## src/rtl/lift_occupancy_counter_if.sv

```systemverilog
// Bus for the lift occupancy counter: raw entry/exit sensors and clear in,
// occupancy count, status flags and reject pulses out.
interface lift_occupancy_counter_if #(
    parameter int WIDTH = 4
);
    logic             si;
    logic             so;
    logic             clr;
    logic [WIDTH-1:0] count;
    logic             full;
    logic             empty;
    logic             warn;
    logic             rejin;
    logic             rejout;

    modport master (
        output si, so, clr,
        input  count, full, empty, warn, rejin, rejout
    );

    modport slave (
        input  si, so, clr,
        output count, full, empty, warn, rejin, rejout
    );
endinterface

```

## src/rtl/lift_occupancy_counter.sv

```systemverilog
// Lift occupancy counter: synchronises and debounces raw entry/exit sensors,
// then keeps a saturating head count with full/empty/warn flags and reject pulses.
module lift_occupancy_counter #(
    parameter int CAPACITY        = 9,
    parameter int WIDTH           = 4,
    parameter int DEBOUNCE_CYCLES = 4,
    parameter int WARN_LEVEL      = 8
) (
    input  logic                    clk,
    input  logic                    rst,
    lift_occupancy_counter_if.slave bus
);
    localparam int               CW   = $clog2(DEBOUNCE_CYCLES + 1);
    localparam logic [WIDTH-1:0] CAP  = WIDTH'(CAPACITY);
    localparam logic [WIDTH-1:0] WARN = WIDTH'(WARN_LEVEL);
    localparam logic [CW-1:0]    LAST = CW'(DEBOUNCE_CYCLES - 1);

    // Channel 0 is the entry sensor, channel 1 the exit sensor.
    logic [1:0]         raw;
    logic [1:0]         sync1;
    logic [1:0]         sync2;
    logic [1:0]         deb;
    logic [1:0]         deb_d;
    logic [1:0][CW-1:0] cnt;
    logic [1:0]         ev;
    logic               ent;
    logic               ext;

    logic [WIDTH-1:0]   count;
    logic               rejin;
    logic               rejout;

    assign raw = {bus.so, bus.si};

    always_ff @(posedge clk or posedge rst) begin
        if (rst) begin
            sync1 <= '0;
            sync2 <= '0;
            deb   <= '0;
            deb_d <= '0;
            cnt   <= '0;
        end else begin
            sync1 <= raw;
            sync2 <= sync1;
            deb_d <= deb;
            for (int i = 0; i < 2; i++) begin
                // A level is accepted only after an unbroken run of differing samples.
                if (sync2[i] != deb[i]) begin
                    if (cnt[i] == LAST) begin
                        deb[i] <= sync2[i];
                        cnt[i] <= '0;
                    end else begin
                        cnt[i] <= cnt[i] + 1'b1;
                    end
                end else begin
                    cnt[i] <= '0;
                end
            end
        end
    end

    assign ev  = deb & ~deb_d;
    assign ent = ev[0];
    assign ext = ev[1];

    // Clear beats events; simultaneous entry and exit cancel out with no reject.
    always_ff @(posedge clk or posedge rst) begin
        if (rst) begin
            count  <= '0;
            rejin  <= 1'b0;
            rejout <= 1'b0;
        end else begin
            rejin  <= 1'b0;
            rejout <= 1'b0;
            if (bus.clr) begin
                count <= '0;
            end else if (ent && !ext) begin
                if (count >= CAP) begin
                    rejin <= 1'b1;
                end else begin
                    count <= count + 1'b1;
                end
            end else if (ext && !ent) begin
                if (count == '0) begin
                    rejout <= 1'b1;
                end else begin
                    count <= count - 1'b1;
                end
            end
        end
    end

    assign bus.count  = count;
    assign bus.full   = (count == CAP);
    assign bus.empty  = (count == '0);
    assign bus.warn   = (count >= WARN);
    assign bus.rejin  = rejin;
    assign bus.rejout = rejout;
endmodule

```

## src/flat_wrapper.sv

```systemverilog
// flat-port wrapper written by rule: the top's interface ports become plain ports
module lift_occupancy_counter_flat 
#(
    parameter int CAPACITY        = 9,
    parameter int WIDTH           = 4,
    parameter int DEBOUNCE_CYCLES = 4,
    parameter int WARN_LEVEL      = 8
)
  (clk, rst, bus_si, bus_so, bus_clr, bus_count, bus_full, bus_empty, bus_warn, bus_rejin, bus_rejout);
  lift_occupancy_counter_if #(.WIDTH(WIDTH)) bus_i ();
  input  logic clk;
  input  logic rst;
  input wire logic [$bits(bus_i.si)-1:0] bus_si;
  input wire logic [$bits(bus_i.so)-1:0] bus_so;
  input wire logic [$bits(bus_i.clr)-1:0] bus_clr;
  output wire logic [$bits(bus_i.count)-1:0] bus_count;
  output wire logic [$bits(bus_i.full)-1:0] bus_full;
  output wire logic [$bits(bus_i.empty)-1:0] bus_empty;
  output wire logic [$bits(bus_i.warn)-1:0] bus_warn;
  output wire logic [$bits(bus_i.rejin)-1:0] bus_rejin;
  output wire logic [$bits(bus_i.rejout)-1:0] bus_rejout;
  assign bus_i.si = bus_si;
  assign bus_i.so = bus_so;
  assign bus_i.clr = bus_clr;
  assign bus_count = bus_i.count;
  assign bus_full = bus_i.full;
  assign bus_empty = bus_i.empty;
  assign bus_warn = bus_i.warn;
  assign bus_rejin = bus_i.rejin;
  assign bus_rejout = bus_i.rejout;
  lift_occupancy_counter #(.CAPACITY(CAPACITY), .WIDTH(WIDTH), .DEBOUNCE_CYCLES(DEBOUNCE_CYCLES), .WARN_LEVEL(WARN_LEVEL)) u_core (.clk(clk), .rst(rst), .bus(bus_i));
endmodule
```

## config.mk

```make
export PLATFORM = ihp-sg13g2
export DESIGN_NAME = lift_occupancy_counter_flat
export DESIGN_NICKNAME = d
export VERILOG_FILES = /design/src/rtl/lift_occupancy_counter_if.sv /design/src/rtl/lift_occupancy_counter.sv /design/src/flat_wrapper.sv
export SDC_FILE = /design/constraint.sdc
export NUM_CORES = 1
export LEC_CHECK = 0
export BUFFER_PORTS_ARGS = -buffer_cell sg13g2_buf_2
export CORE_MARGIN = 22
export CORE_UTILIZATION = 26
export DETAILED_ROUTE_END_ITERATION = 8
export GPL_ROUTABILITY_DRIVEN = 0
export SETUP_SLACK_MARGIN = 0.02
export SYNTH_ARGS = -nofsm -noshare
export SYNTH_HDL_FRONTEND = slang
export SYNTH_SLANG_ARGS = --single-unit
export TNS_END_PERCENT = 1
```

## constraint.sdc

```tcl
create_clock -name clk -period 1.74 [get_ports clk]
set_input_delay 0.174 -clock clk [delete_from_list [all_inputs] [get_ports clk]]
set_output_delay 0.174 -clock clk [all_outputs]
set_load 0.01 [all_outputs]
```

### Word level (Yosys, flattened, before mapping)

Index checks and enable logic that the tools add are counted.

* register bits: 20
* logic and storage cells: 50
* input bits: 5

* bitwise operators: 2
* equality and inequality tests: 7
* reductions and logical operators: 9
* add/subtract/negate cells: 4
* order comparisons: 2
* multiplexer cells: 16

Operator list (number)
* 4-bit two-way mux: 5
* 3-bit two-way mux: 4
* 4-bit greater-or-equal comparator (second input constant): 2
* 1-bit two-way mux: 7
* 3-bit by 1-bit adder with 3-bit output (second input constant): 2
* 3-bit by 2-bit equality test with 1-bit output (second input constant): 2
* 4-bit by 1-bit adder with 4-bit output (second input constant): 1
* 4-bit equality test (second input constant): 1
* 4-bit logical NOT: 1
* 2-bit AND reduction: 2
* 4-bit by 1-bit subtractor with 4-bit output (second input constant): 1
* 3-bit by 2-bit inequality test with 1-bit output (second input constant): 1
* 3-bit inequality test (second input constant): 1
* 3-bit AND reduction: 1
* 3-bit nonzero test: 1
* 2-bit AND: 1
* 1-bit logical AND: 2
* 1-bit logical NOT: 2
* 1-bit inequality test: 2
* 2-bit inverter: 1

### Longest topological paths before layout

Gate-level depths: netlist (run 1).

* word-level depth: 7
* depth in mapped cells: 5

### Least setup slack after synthesis (run 1)

OpenSTA, ideal clock, no wires.

* kind: register -> register
* from: reg u_core.count[0], in the netlist u_core.bus.count[0]
* to: reg u_core.count[2], in the netlist u_core.bus.count[2]
* stages on the path, launching flop included: 6
* slack: 879 ps
* library setup time: 123 ps
* period minus slack after synthesis: 861 ps
* arrival: 738 ps
* cells stage by stage: dfrbpq_1 inv_1 nor4_2 nor3_1 nor3_2 a21oi_2

* word-level cells in the longest chain between the ends: 5
* elaborated cells on any way between the ends: 12
* those cells by class: 2 x add/sub; 1 x order compare; 2 x eq/ne; 5 x mux; 2 x reduce/logical

Ends and longest elaborated chain
* from (decl): line lift_occupancy_counter.sv:29 `logic [WIDTH-1:0] count;`
* from (signal assigned): line lift_occupancy_counter.sv:81 `count <= count + 1'b1;`
* from (signal assigned): line lift_occupancy_counter.sv:87 `count <= count - 1'b1;`
* 4-bit by 1-bit subtractor with 4-bit output: line lift_occupancy_counter.sv:87
* 4-bit two-way mux: line lift_occupancy_counter.sv:84 `if (count == '0) begin`
* 4-bit two-way mux: line lift_occupancy_counter.sv:83 `end else if (ext && !ent) begin`
* 4-bit two-way mux: line lift_occupancy_counter.sv:77 `end else if (ent && !ext) begin`
* 4-bit two-way mux: line lift_occupancy_counter.sv:75 `if (bus.clr) begin`

Several ways; a longest one is shown, not always the timed one. The select of a mux whose other input is x is not followed.
A chain may end at the register's enable or synchronous reset.

### Worst setup path after layout (run 1)

* from: reg u_core.count[2], in the netlist u_core.bus.count[2]
* to: out bus_empty

* word-level cells in the longest chain between the ends: 1

Ends and longest elaborated chain
* 4-bit logical NOT: line lift_occupancy_counter.sv:95 `assign bus.empty = (count == '0);`
* to (decl): line flat_wrapper.sv:18 `output wire logic [$bits(bus_i.empty)-1:0] bus_empty;`

No other way between the ends.

==> flow_metrics.tcl, run 1 <==
set metrics [dict create \
    outcome "finished, final reports clean" \
    tap_cells 0 \
    finalCriticalPeriod_ns 1.05 \
    period_share_pct 60.3 \
    endpoint_kind "output pin" \
    powerDensity_nw_per_um2 704 \
    final_layout_size_suffix_gt1_share_pct 28.6 \
    rr_worst_depth 5 \
    clock-sinks 20 \
    worstSetupPathDepth 4 \
    final_common_cell "dfrbpq_1" \
    grt_pass1_vias 629 \
    ys_ff_latch 20 \
    hold_buffers 0 \
    hold_viol 0 \
    worst_slack_ns 0.691 \
    die_x_microns 124 \
    crit_required_ns 1.57 \
    grt_overflow_total 0 \
    peakVddDrop_mv 3.39 \
    antenna_left 0 \
    yosysTopAreaCell "dfrbpq_1" \
    crit_chain "nor2_1 -> nand2b_2 -> nor2_1 -> buf_2" \
    synth.net_count 89 \
    layout_common_cells "dfrbpq_1, buf_2, nor2_1" \
    routedWlPerCell_microns 23.1 \
    antenna_found_initial 0 \
    io_buffers 13 \
    grt_pass1_wl_microns 3870 \
    post-cts-setup-buffers 0 \
    dpl.hpwl_microns 1850 \
    grtUsageTotal_pct 2.39 \
    multiInputGateArea_sq_um 631 \
    cp_slowest_cell "dfrbpq_1" \
    grt_max_degree 9 \
    fin_setup_tns_ns 0 \
    path_delay_family "simple AND/OR/NAND/NOR gates" \
    htreeDepth 2 \
    vias 625 \
    cp.arrival_ns 0.88 \
    routed_wl_microns 2430 \
    yosys-top-cells-area "dfrbpq_1, nor2_1, xnor2_1, nor3_2, nor3_1" \
    synth_area_per_cell_sq_um 19.6 \
    core_sq_um 5990 \
    synth_top_cell_area_share_pct 59.4 \
    max-cap-violations 0 \
    pre_cts_ws_ns 0.844 \
    fill_cells 394 \
    fp.dieH_microns 124 \
    p_leak_nw 267 \
    clk_pin_slew_worst_paths_ns 0.04 \
    start_util_pct 27.5 \
    crit_path_max_fanout 8 \
    clk_path_buf_depth 2 \
    clkLatencyLatePin_ns 0.18 \
    route.detailed.drc 0 \
    max_stage_delay_ns 0.24 \
    path_buf_inv 1 \
    n_antenna_cell 0 \
    clock.fmax_mhz 953 \
    max-slew-margin-rel_pct 90.3 \
    worst_slew_pin_slew_ns 0.244 \
    cts_root_buf "buf_4" \
    synthCells 84 \
    ios 14 \
    p_total_mw 1.31 \
    first_iter_violations 71 \
    row_count 20 \
    holdPathStages 1 \
    cts_tree "built" \
    nets 112 \
    hp-class "input pin to register" \
    critPathMostFrequentCell "nor2_1" \
    drv_fanout 0 \
    finClkSkew_ns 0.00195 \
    synth_warnings 1 \
    area_delta_synth_final_pct 12.4 \
    die_area_sq_um 15300 \
    post_cts_resized 0 \
    critPathKind "register to output pin" \
    seq_area_frac_synth_pct 59.4 \
    synthDistinctLibCells 26 \
    cts_made_buffers 5 \
    first_pass_iters 4 \
    crit_path_start_kind "register" \
    setup_viol 0 \
    netlist_area_sq_um 1650 \
    via_per_inst 5.95 \
    rsz0062_at_grt "false" \
    regArea_sq_um 980 \
    slew_violations 0 \
]
[logic make-up after synthesis]
group                  after synthesis  share of synthesized area, %
AND/OR/NAND/NOR                     43                          25.7
XOR/XNOR                             4                          3.52
flip-flops                          20                          59.4
buffers and inverters                5                          2.31
multiplexers                         2                          2.20
AO/OA/AOI/OAI                       10                          6.82
[where the power goes]
group          switching, mW  internal (mW)
combinational          0.152          0.138
clock                 0.0938          0.105
sequential            0.0520          0.765
[stage by stage]
| stage | std cells | area, sq um | hold WS [ns] | utilization, % |
|---|---|---|---|---|
| floorplan | 84 | 1650 | 0.184 | - |
| global placement | 100 | 1780 | 0.187 | 29.8 |
| detailed placement | 100 | 1780 | 0.185 | 29.8 |
| CTS | 105 | 1850 | 0.0673 | 31.0 |
| global route | 105 | 1850 | 0.0593 | 31.0 |
| finish | 105 | 1850 | 0.0761 | 31.0 |
[layer usage]
| layer | global-route usage (%) | vias up | routed length, microns |
|---|---|---|---|
| Metal1 | - | 344 | - |
| Metal2 | 5.54 | 279 | 1200 |
| Metal3 | 4.17 | 2 | 1210 |
| Metal4 | 0 | 0 | 27 |
| Metal5 | 0 | - | 0 |
[Yosys cell counts]
library cell,number
xnor2_1,4
nor2_2,1
inv_1,3
nand2_1,6
a21oi_2,3
nor3_1,5
buf_1,1
nor2b_2,2
and3_1,2
o21ai_1,2
mux2_1,2
nor4_1,2
a22oi_1,1
nor2b_1,1
buf_4,1
nor4_2,1
a21oi_1,3
a21o_1,1
dfrbpq_1,20
nand2b_1,4
nand2b_2,2
and2_1,1
or2_1,1
nor2_1,11
nand3_1,1
nor3_2,3
[final timing paths]
| kind | from | endpoint | slack, ns |
|---|---|---|---|
| min reg2reg | u_core.sync1[0]$_DFF_PP0_ | u_core.sync2[0]$_DFF_PP0_ | 0.19 |
| min | bus_so | u_core.sync1[1]$_DFF_PP0_ | 0.08 |
| min in group asynchronous | rst | u_core.sync1[1]$_DFF_PP0_ | 0.32 |
| max | u_core.bus.count[2]$_DFFE_PP0P_ | bus_empty | 0.69 |
| max in group asynchronous | rst | u_core.bus.rejin$_DFF_PP0_ | 1.11 |
| max reg2reg | u_core.bus.count[3]$_DFFE_PP0P_ | u_core.bus.count[2]$_DFFE_PP0P_ | 0.83 |
[state kept, by name, summed over array words and instances (netlist names)]
signal and count:
u_core.cnt 6, u_core.bus.count 4, u_core.deb 2, u_core.deb_d 2, u_core.sync1 2, u_core.sync2 2
u_core.bus.rejin 1, u_core.bus.rejout 1
[worst register-to-register path, delay by kind of cell, from the launching register on]
kind / cells / stage delay [ns]
AND/OR/NAND/NOR: 3 / 0.36
buffers and inverters: 1 / 0.14
AO/OA/AOI/OAI: 1 / 0.06
flip-flops: 1 / 0.22
[layout make-up]
cell class / count / area share (%)
inverters: 3 / 0.881
repair buffers: 18 / 8.32
flip-flops and latches: 20 / 52.8
clock buffers: 5 / 3.91
multi-input cells: 59 / 34.1
No activity file was read; power rests on OpenSTA's default activity.
==> inputs of run 2 (changes only) <==
--- a/config.mk
+++ b/config.mk
@@ -5,6 +5,7 @@
 export SDC_FILE = /design/constraint.sdc
 export NUM_CORES = 1
 export LEC_CHECK = 0
+export ABC_AREA = 1
 export BUFFER_PORTS_ARGS = -buffer_cell sg13g2_buf_2
 export CORE_MARGIN = 22
 export CORE_UTILIZATION = 26
==> constraint.sdc (replaced) <==
create_clock -name clk -period 0.92 [get_ports clk]
set_input_delay 0.092 -clock clk [delete_from_list [all_inputs] [get_ports clk]]
set_output_delay 0.092 -clock clk [all_outputs]
set_load 0.01 [all_outputs]
==> run 2 against run 1 <==
  * The flow now finishes with violations (setup timing)
  * Non-clock buffer count up 17
  * Largest power group unchanged
  * Core utilization up 3.4 points
  * Synthesized cell count up 12%
  * Clock-buffer cell count up 3
  * Combinational power rose to 3.5 times the previous value
==> flow_metrics.tcl, run 2 <==
set metrics [dict create \
    outcome "finished, violations left" \
    violations "setup timing" \
    synth.net_count 99 \
    period_share_pct 109 \
    htreeDepth 2 \
    route.detailed.drc 0 \
    clk_pin_slew_worst_paths_ns 0.04 \
    grtUsageTotal_pct 2.47 \
    r2r_slack_ns -0.08 \
    rr_worst_depth 8 \
    vias 701 \
    multiInputGateArea_sq_um 532 \
    hp-class "input pin to register" \
    fill_cells 388 \
    via_per_inst 5.15 \
    tap_cells 0 \
    wl_metal2_microns 1490 \
    cp-endpoint "u_core.bus.count[0]$_DFFE_PP0P_" \
    finClkSkew_ns 0.00130 \
    drv_fanout 0 \
    finish.instance_area_sq_um 2030 \
    holdPathStages 2 \
    ys_ff_latch 20 \
    worst_slew_pin_slew_ns 0.214 \
    synthMuxAreaShare_pct 1.14 \
    clk_path_buf_depth 2 \
    largestRegisters "u_core.cnt x6, u_core.bus.count x4" \
    top_register "u_core.cnt" \
    synth_warnings 1 \
    start_util_pct 27.0 \
    endpoint_kind "register" \
    worst_slack_ns -0.0807 \
    routedWlPerCell_microns 18.4 \
    synth_top_cell_area_share_pct 61.3 \
    die_x_microns 122 \
    synth_comb_area_leader "simple AND/OR/NAND/NOR gates" \
    setup_viol 6 \
    core_sq_um 5910 \
    seq_area_frac_synth_pct 61.3 \
    antenna_found_initial 0 \
    clock-sinks 20 \
    synthCells 94 \
    powerDensity_nw_per_um2 1500 \
    finalCriticalPeriod_ns 1.00 \
    fp.dieH_microns 122 \
    slew_violations 0 \
    ios 14 \
    netlist_area_sq_um 1600 \
    first_pass_iters 4 \
    routed_wl_microns 2500 \
    io_buffers 13 \
    reg2reg_to "u_core.bus.count[0]$_DFFE_PP0P_" \
    regToRegStartpoint "u_core.deb[0]$_DFFE_PP0P_" \
    dpl.hpwl_microns 1820 \
    crit_path_max_fanout 5 \
    yosys-top-cells-area "dfrbpq_1, nand2_1, inv_1, nor2_1, nand3_1" \
    synthXorXnorAreaFrac_pct 3.63 \
    final_common_cell "buf_1" \
    regArea_sq_um 991 \
    synth_common_cells "dfrbpq_1, inv_1, nand2_1" \
    p_leak_nw 253 \
    n_antenna_cell 0 \
    grt_pass1_vias 678 \
    final_layout_size_suffix_gt1_share_pct 29.4 \
    crit_path_start_kind "register" \
    yosysTopAreaCell "dfrbpq_1" \
    grt_max_degree 9 \
    ys.flop_type "dfrbpq_1" \
    max-cap-violations 0 \
    cp_slowest_cell "dfrbpq_2" \
    nets 140 \
    wl_metal3_microns 930 \
    grt_pass1_wl_microns 4000 \
    crit_chain "inv_2 -> nor2_2 -> or2_1 -> o21ai_1 -> nand2_2 -> nor2_2 -> nand2_1 -> o21ai_1" \
    hold_viol 0 \
    wl_metal4_microns 73 \
    crit_required_ns 0.97 \
    clkLatencyLatePin_ns 0.18 \
    die_area_sq_um 15000 \
    critPathKind "register to register" \
    area_delta_synth_final_pct 27.2 \
    clock.fmax_mhz 999 \
    synth_compound_area_share_pct 3.97 \
    max_stage_delay_ns 0.19 \
    startpoint "u_core.deb[0]$_DFFE_PP0P_" \
    largest_register_ffs 6 \
    cts_tree "built" \
    cts_made_buffers 5 \
    max-slew-margin-rel_pct 91.4 \
    yosysMostFrequentCell "dfrbpq_1" \
    grt_overflow_total 0 \
    rsz0062_at_grt "true" \
    synth-simple-area-share_pct 23.3 \
    layout_common_cells "buf_1, nand2_1, buf_2, dfrbpq_1, inv_1" \
    synthDistinctLibCells 21 \
    first_iter_violations 54 \
    synth_area_per_cell_sq_um 17.0 \
    dpl_cell_area_sq_um 1820 \
    peakVddDrop_mv 10.6 \
    row_count 20 \
    cp.arrival_ns 1.05 \
    cts_root_buf "buf_4" \
    antenna_left 0 \
    utilization_pct 34.4 \
]
[run 2: critical path, delay by kind of cell (launching register included)]
family / cells / cell delay (ns)
buffers and inverters: 1 / 0.03
AND/OR/NAND/NOR: 5 / 0.47
flip-flops: 1 / 0.19
AO/OA/AOI/OAI: 2 / 0.18
[run 2: per-layer routing]
layer	global-route usage [%]	part of all wire, %	vias to the layer above
Metal1	-	-	389
Metal5	0	0	-
Metal4	0	2.9	0
Metal2	6.86	60	296
Metal3	3.45	37	16
[run 2: kinds of logic after synthesis]
group,Yosys count
multiplexers,1
buffers and inverters,18
XOR/XNOR,4
flip-flops,20
AND/OR/NAND/NOR,44
AO/OA/AOI/OAI,7
[run 2: how the worst min path moves through the flow]
stage	start	end	slack (ns)
6_report	bus_clr	u_core.bus.rejout$_DFF_PP0_	0.07
5_1_grt	bus_clr	u_core.bus.rejout$_DFF_PP0_	0.06
4_1_cts	bus_clr	u_core.bus.rejout$_DFF_PP0_	0.06
3_5_place_dp	bus_si	u_core.sync1[0]$_DFF_PP0_	0.18
3_3_place_gp	bus_si	u_core.sync1[0]$_DFF_PP0_	0.18
2_1_floorplan	bus_si	u_core.sync1[0]$_DFF_PP0_	0.12
[run 2: timing repair]
action / CTS / global route
gates resized for setup: 2 / 6
setup buffers: 7 / 0
setup endpoints to repair: 5 / 7
hold buffers: 2 / 0
hold endpoints to repair: 2 / 0
pin swaps: 7 / 7
[run 2: through the flow]
stage / cells / TNS (ns) / power (mW) / hold WS (ns) / setup WS, ns
floorplan: 94 / 0 / 2.21 / 0.124 / 0.0249
global placement: 119 / -0.0540 / 2.49 / 0.183 / -0.0271
detailed placement: 119 / -0.121 / 2.51 / 0.183 / -0.0402
CTS: 136 / -0.147 / 3.02 / 0.0608 / -0.0345
global route: 136 / -0.765 / 3.24 / 0.0604 / -0.153
finish: 136 / -0.322 / 3.06 / 0.0698 / -0.0807
[run 2: power by group]
| part | total, mW | internal (mW) | switching, mW |
|---|---|---|---|
| Combinational | 1.00 | 0.458 | 0.546 |
| Sequential | 1.63 | 1.53 | 0.0982 |
| Clock | 0.423 | 0.236 | 0.187 |
[run 2: layout make-up]
type / count / area share (%)
Clock buffer: 8 / 4.64
Inverter: 17 / 5.08
Multi-Input combinational cell: 56 / 26.1
Sequential cell: 20 / 48.7
Timing Repair Buffer: 35 / 15.4
==> inputs of run 3 (changes only) <==
--- a/config.mk
+++ b/config.mk
@@ -11,7 +11,7 @@
 export CORE_UTILIZATION = 26
 export DETAILED_ROUTE_END_ITERATION = 8
 export GPL_ROUTABILITY_DRIVEN = 0
-export SETUP_SLACK_MARGIN = 0.02
+export SLEW_MARGIN = 10
 export SYNTH_ARGS = -nofsm -noshare
 export SYNTH_HDL_FRONTEND = slang
 export SYNTH_SLANG_ARGS = --single-unit
==> run 3 against run 2 <==
  * Sequential power is essentially flat
  * Core utilization grew 1.6 points
  * Routed wire length grew 4.4%
  * Sequential share of layout area shrank 2.4 points
  * The run still ends with setup timing unresolved
  * Fmax grew 2.7%
  * Die area is the same
  * Highest routed layer unchanged
  * Hold slack lost 0.0077 ns
  * Final area grew 4.6%
==> flow_metrics.tcl, run 3 (synthesis gave the netlist of run 2 again) <==
set metrics [dict create \
    tap_cells 0 \
    grt_overflow_total 0 \
    n_antenna_cell 0 \
    grt_max_degree 9 \
    critPathKind "register to register" \
    dpl.hpwl_microns 1880 \
    htreeDepth 2 \
    top_register "u_core.cnt" \
    clkLatencyLatePin_ns 0.19 \
    regArea_sq_um 985 \
    die_x_microns 122 \
    crit_path_max_fanout 5 \
    die_area_sq_um 15000 \
    grt_pass1_vias 718 \
    grt_use_metal2_pct 7.82 \
    cts_tree "built" \
    setup_viol 5 \
    hold_slack_ns 0.0621 \
    start_util_pct 27.0 \
    final_layout_size_suffix_gt1_share_pct 28.3 \
    rsz0062_at_grt "true" \
    largestRegisters "u_core.cnt x6, u_core.bus.count x4" \
    period_share_pct 106 \
    hold_viol 0 \
    cts_made_buffers 5 \
    via_per_inst 5.08 \
    outcome "finished, violations left" \
    hp-class "input pin to register" \
    max-cap-violations 0 \
    layout_common_cells "buf_1, dfrbpq_1, buf_2" \
    crit_path_start_kind "register" \
    clk_path_buf_depth 2 \
    max-slew-margin-rel_pct 91.7 \
    first_iter_violations 32 \
    vias 736 \
    finalCriticalPeriod_ns 0.975 \
    clock.fmax_mhz 1030 \
    area_delta_synth_final_pct 33.1 \
    metal4_usage_pct 0 \
    cp.arrival_ns 1.02 \
    route.detailed.drc 0 \
    powerDensity_nw_per_um2 1470 \
    core_sq_um 5910 \
    grtUsagemetal3_pct 3.56 \
    worst_slack_ns -0.0546 \
    row_count 20 \
    final_common_cell "buf_1" \
    clock-sinks 20 \
    worst_slew_pin_slew_ns 0.208 \
    p_leak_nw 248 \
    endpoint_kind "register" \
    largest_register_ffs 6 \
    finClkSkew_ns 0.00258 \
    grt_pass1_wl_microns 4320 \
    first_pass_iters 4 \
    utilization_pct 36.0 \
    peakVddDrop_mv 14.7 \
    ios 14 \
    grtUsageTotal_pct 2.71 \
    grt-busiest-layer "Metal2" \
    io_buffers 13 \
    antenna_found_initial 0 \
    drv_fanout 0 \
    violations "setup timing" \
    antenna_left 0 \
    fp.dieH_microns 122 \
    routedWlPerCell_microns 18.0 \
    pre_cts_ws_ns -0.0443 \
    routed_wl_microns 2610 \
    crit_required_ns 0.97 \
    nets 152 \
    multiInputGateArea_sq_um 548 \
    cts_root_buf "buf_4" \
    clk_pin_slew_worst_paths_ns 0.04 \
    fill_cells 378 \
    slew_violations 0 \
]
-- run 3: changes by cell type in the layout (fill, tap and decap cells not counted), sizes merged --
cell,previous run,this run
buf,41,50
-- run 3: worst paths after layout --
path / to / startpoint / depth (start not counted) / slack (ns)
max: u_core.bus.count[0]$_DFFE_PP0P_ / u_core.deb[0]$_DFFE_PP0P_ / 8 / -0.05
min: u_core.bus.rejout$_DFF_PP0_ / bus_clr / 2 / 0.06
max reg2reg: u_core.bus.count[0]$_DFFE_PP0P_ / u_core.deb[0]$_DFFE_PP0P_ / 8 / -0.05
min reg2reg: u_core.sync2[1]$_DFF_PP0_ / u_core.sync1[1]$_DFF_PP0_ / 0 / 0.20
max in group asynchronous: u_core.sync2[0]$_DFF_PP0_ / rst / 3 / 0.52
min in group asynchronous: u_core.cnt[3]$_DFF_PP0_ / rst / 2 / 0.28
-- run 3: cell type report --
type | count | area share (%)
timing repair buffer | 47 | 19.7
inverter | 17 | 4.86
sequential | 20 | 46.3
clock buffer | 5 | 3.41
multi-input combinational | 56 | 25.7
-- run 3: what timing repair did --
action | CTS | global route
setup endpoints to repair | 6 | 8
gates resized for setup | 9 | 4
pin swaps | 15 | 3
hold buffers | 2 | 0
cloned | 0 | 0
setup buffers | 15 | 1
hold endpoints to repair | 2 | 0
-- run 3: where the power goes --
group	switching [mW]	internal (mW)
Combinational	0.595	0.525
Sequential	0.0953	1.52
Clock	0.184	0.200
Total	0.875	2.25
-- run 3: metal layers --
layer / vias up / wire length [microns]
Metal5: - / 0
Metal4: 0 / 39
Metal3: 10 / 934
Metal2: 315 / 1630
Metal1: 411 / -
-- run 3: stage by stage --
stage                     instances  total power, mW  instance area, sq um  TNS [ns]
after floorplan                  94             2.19                  1600         0
after global placement          122             2.51                  1860   -0.0798
after detailed placement        122             2.53                  1860    -0.145
after CTS                       144             3.08                  2100    -0.168
after global routing            145             3.32                  2130    -0.845
final                           145             3.12                  2130    -0.249
-- run 3: worst max-delay path, cell delays in order (launching register included) --
cell and delay, ns:
dfrbpq_1 0.18, inv_2 0.04, nor2_2 0.06, or2_1 0.12, o21ai_1 0.10, nand2_2 0.11, nor2_2 0.11, nand2_1 0.06
o21ai_1 0.05
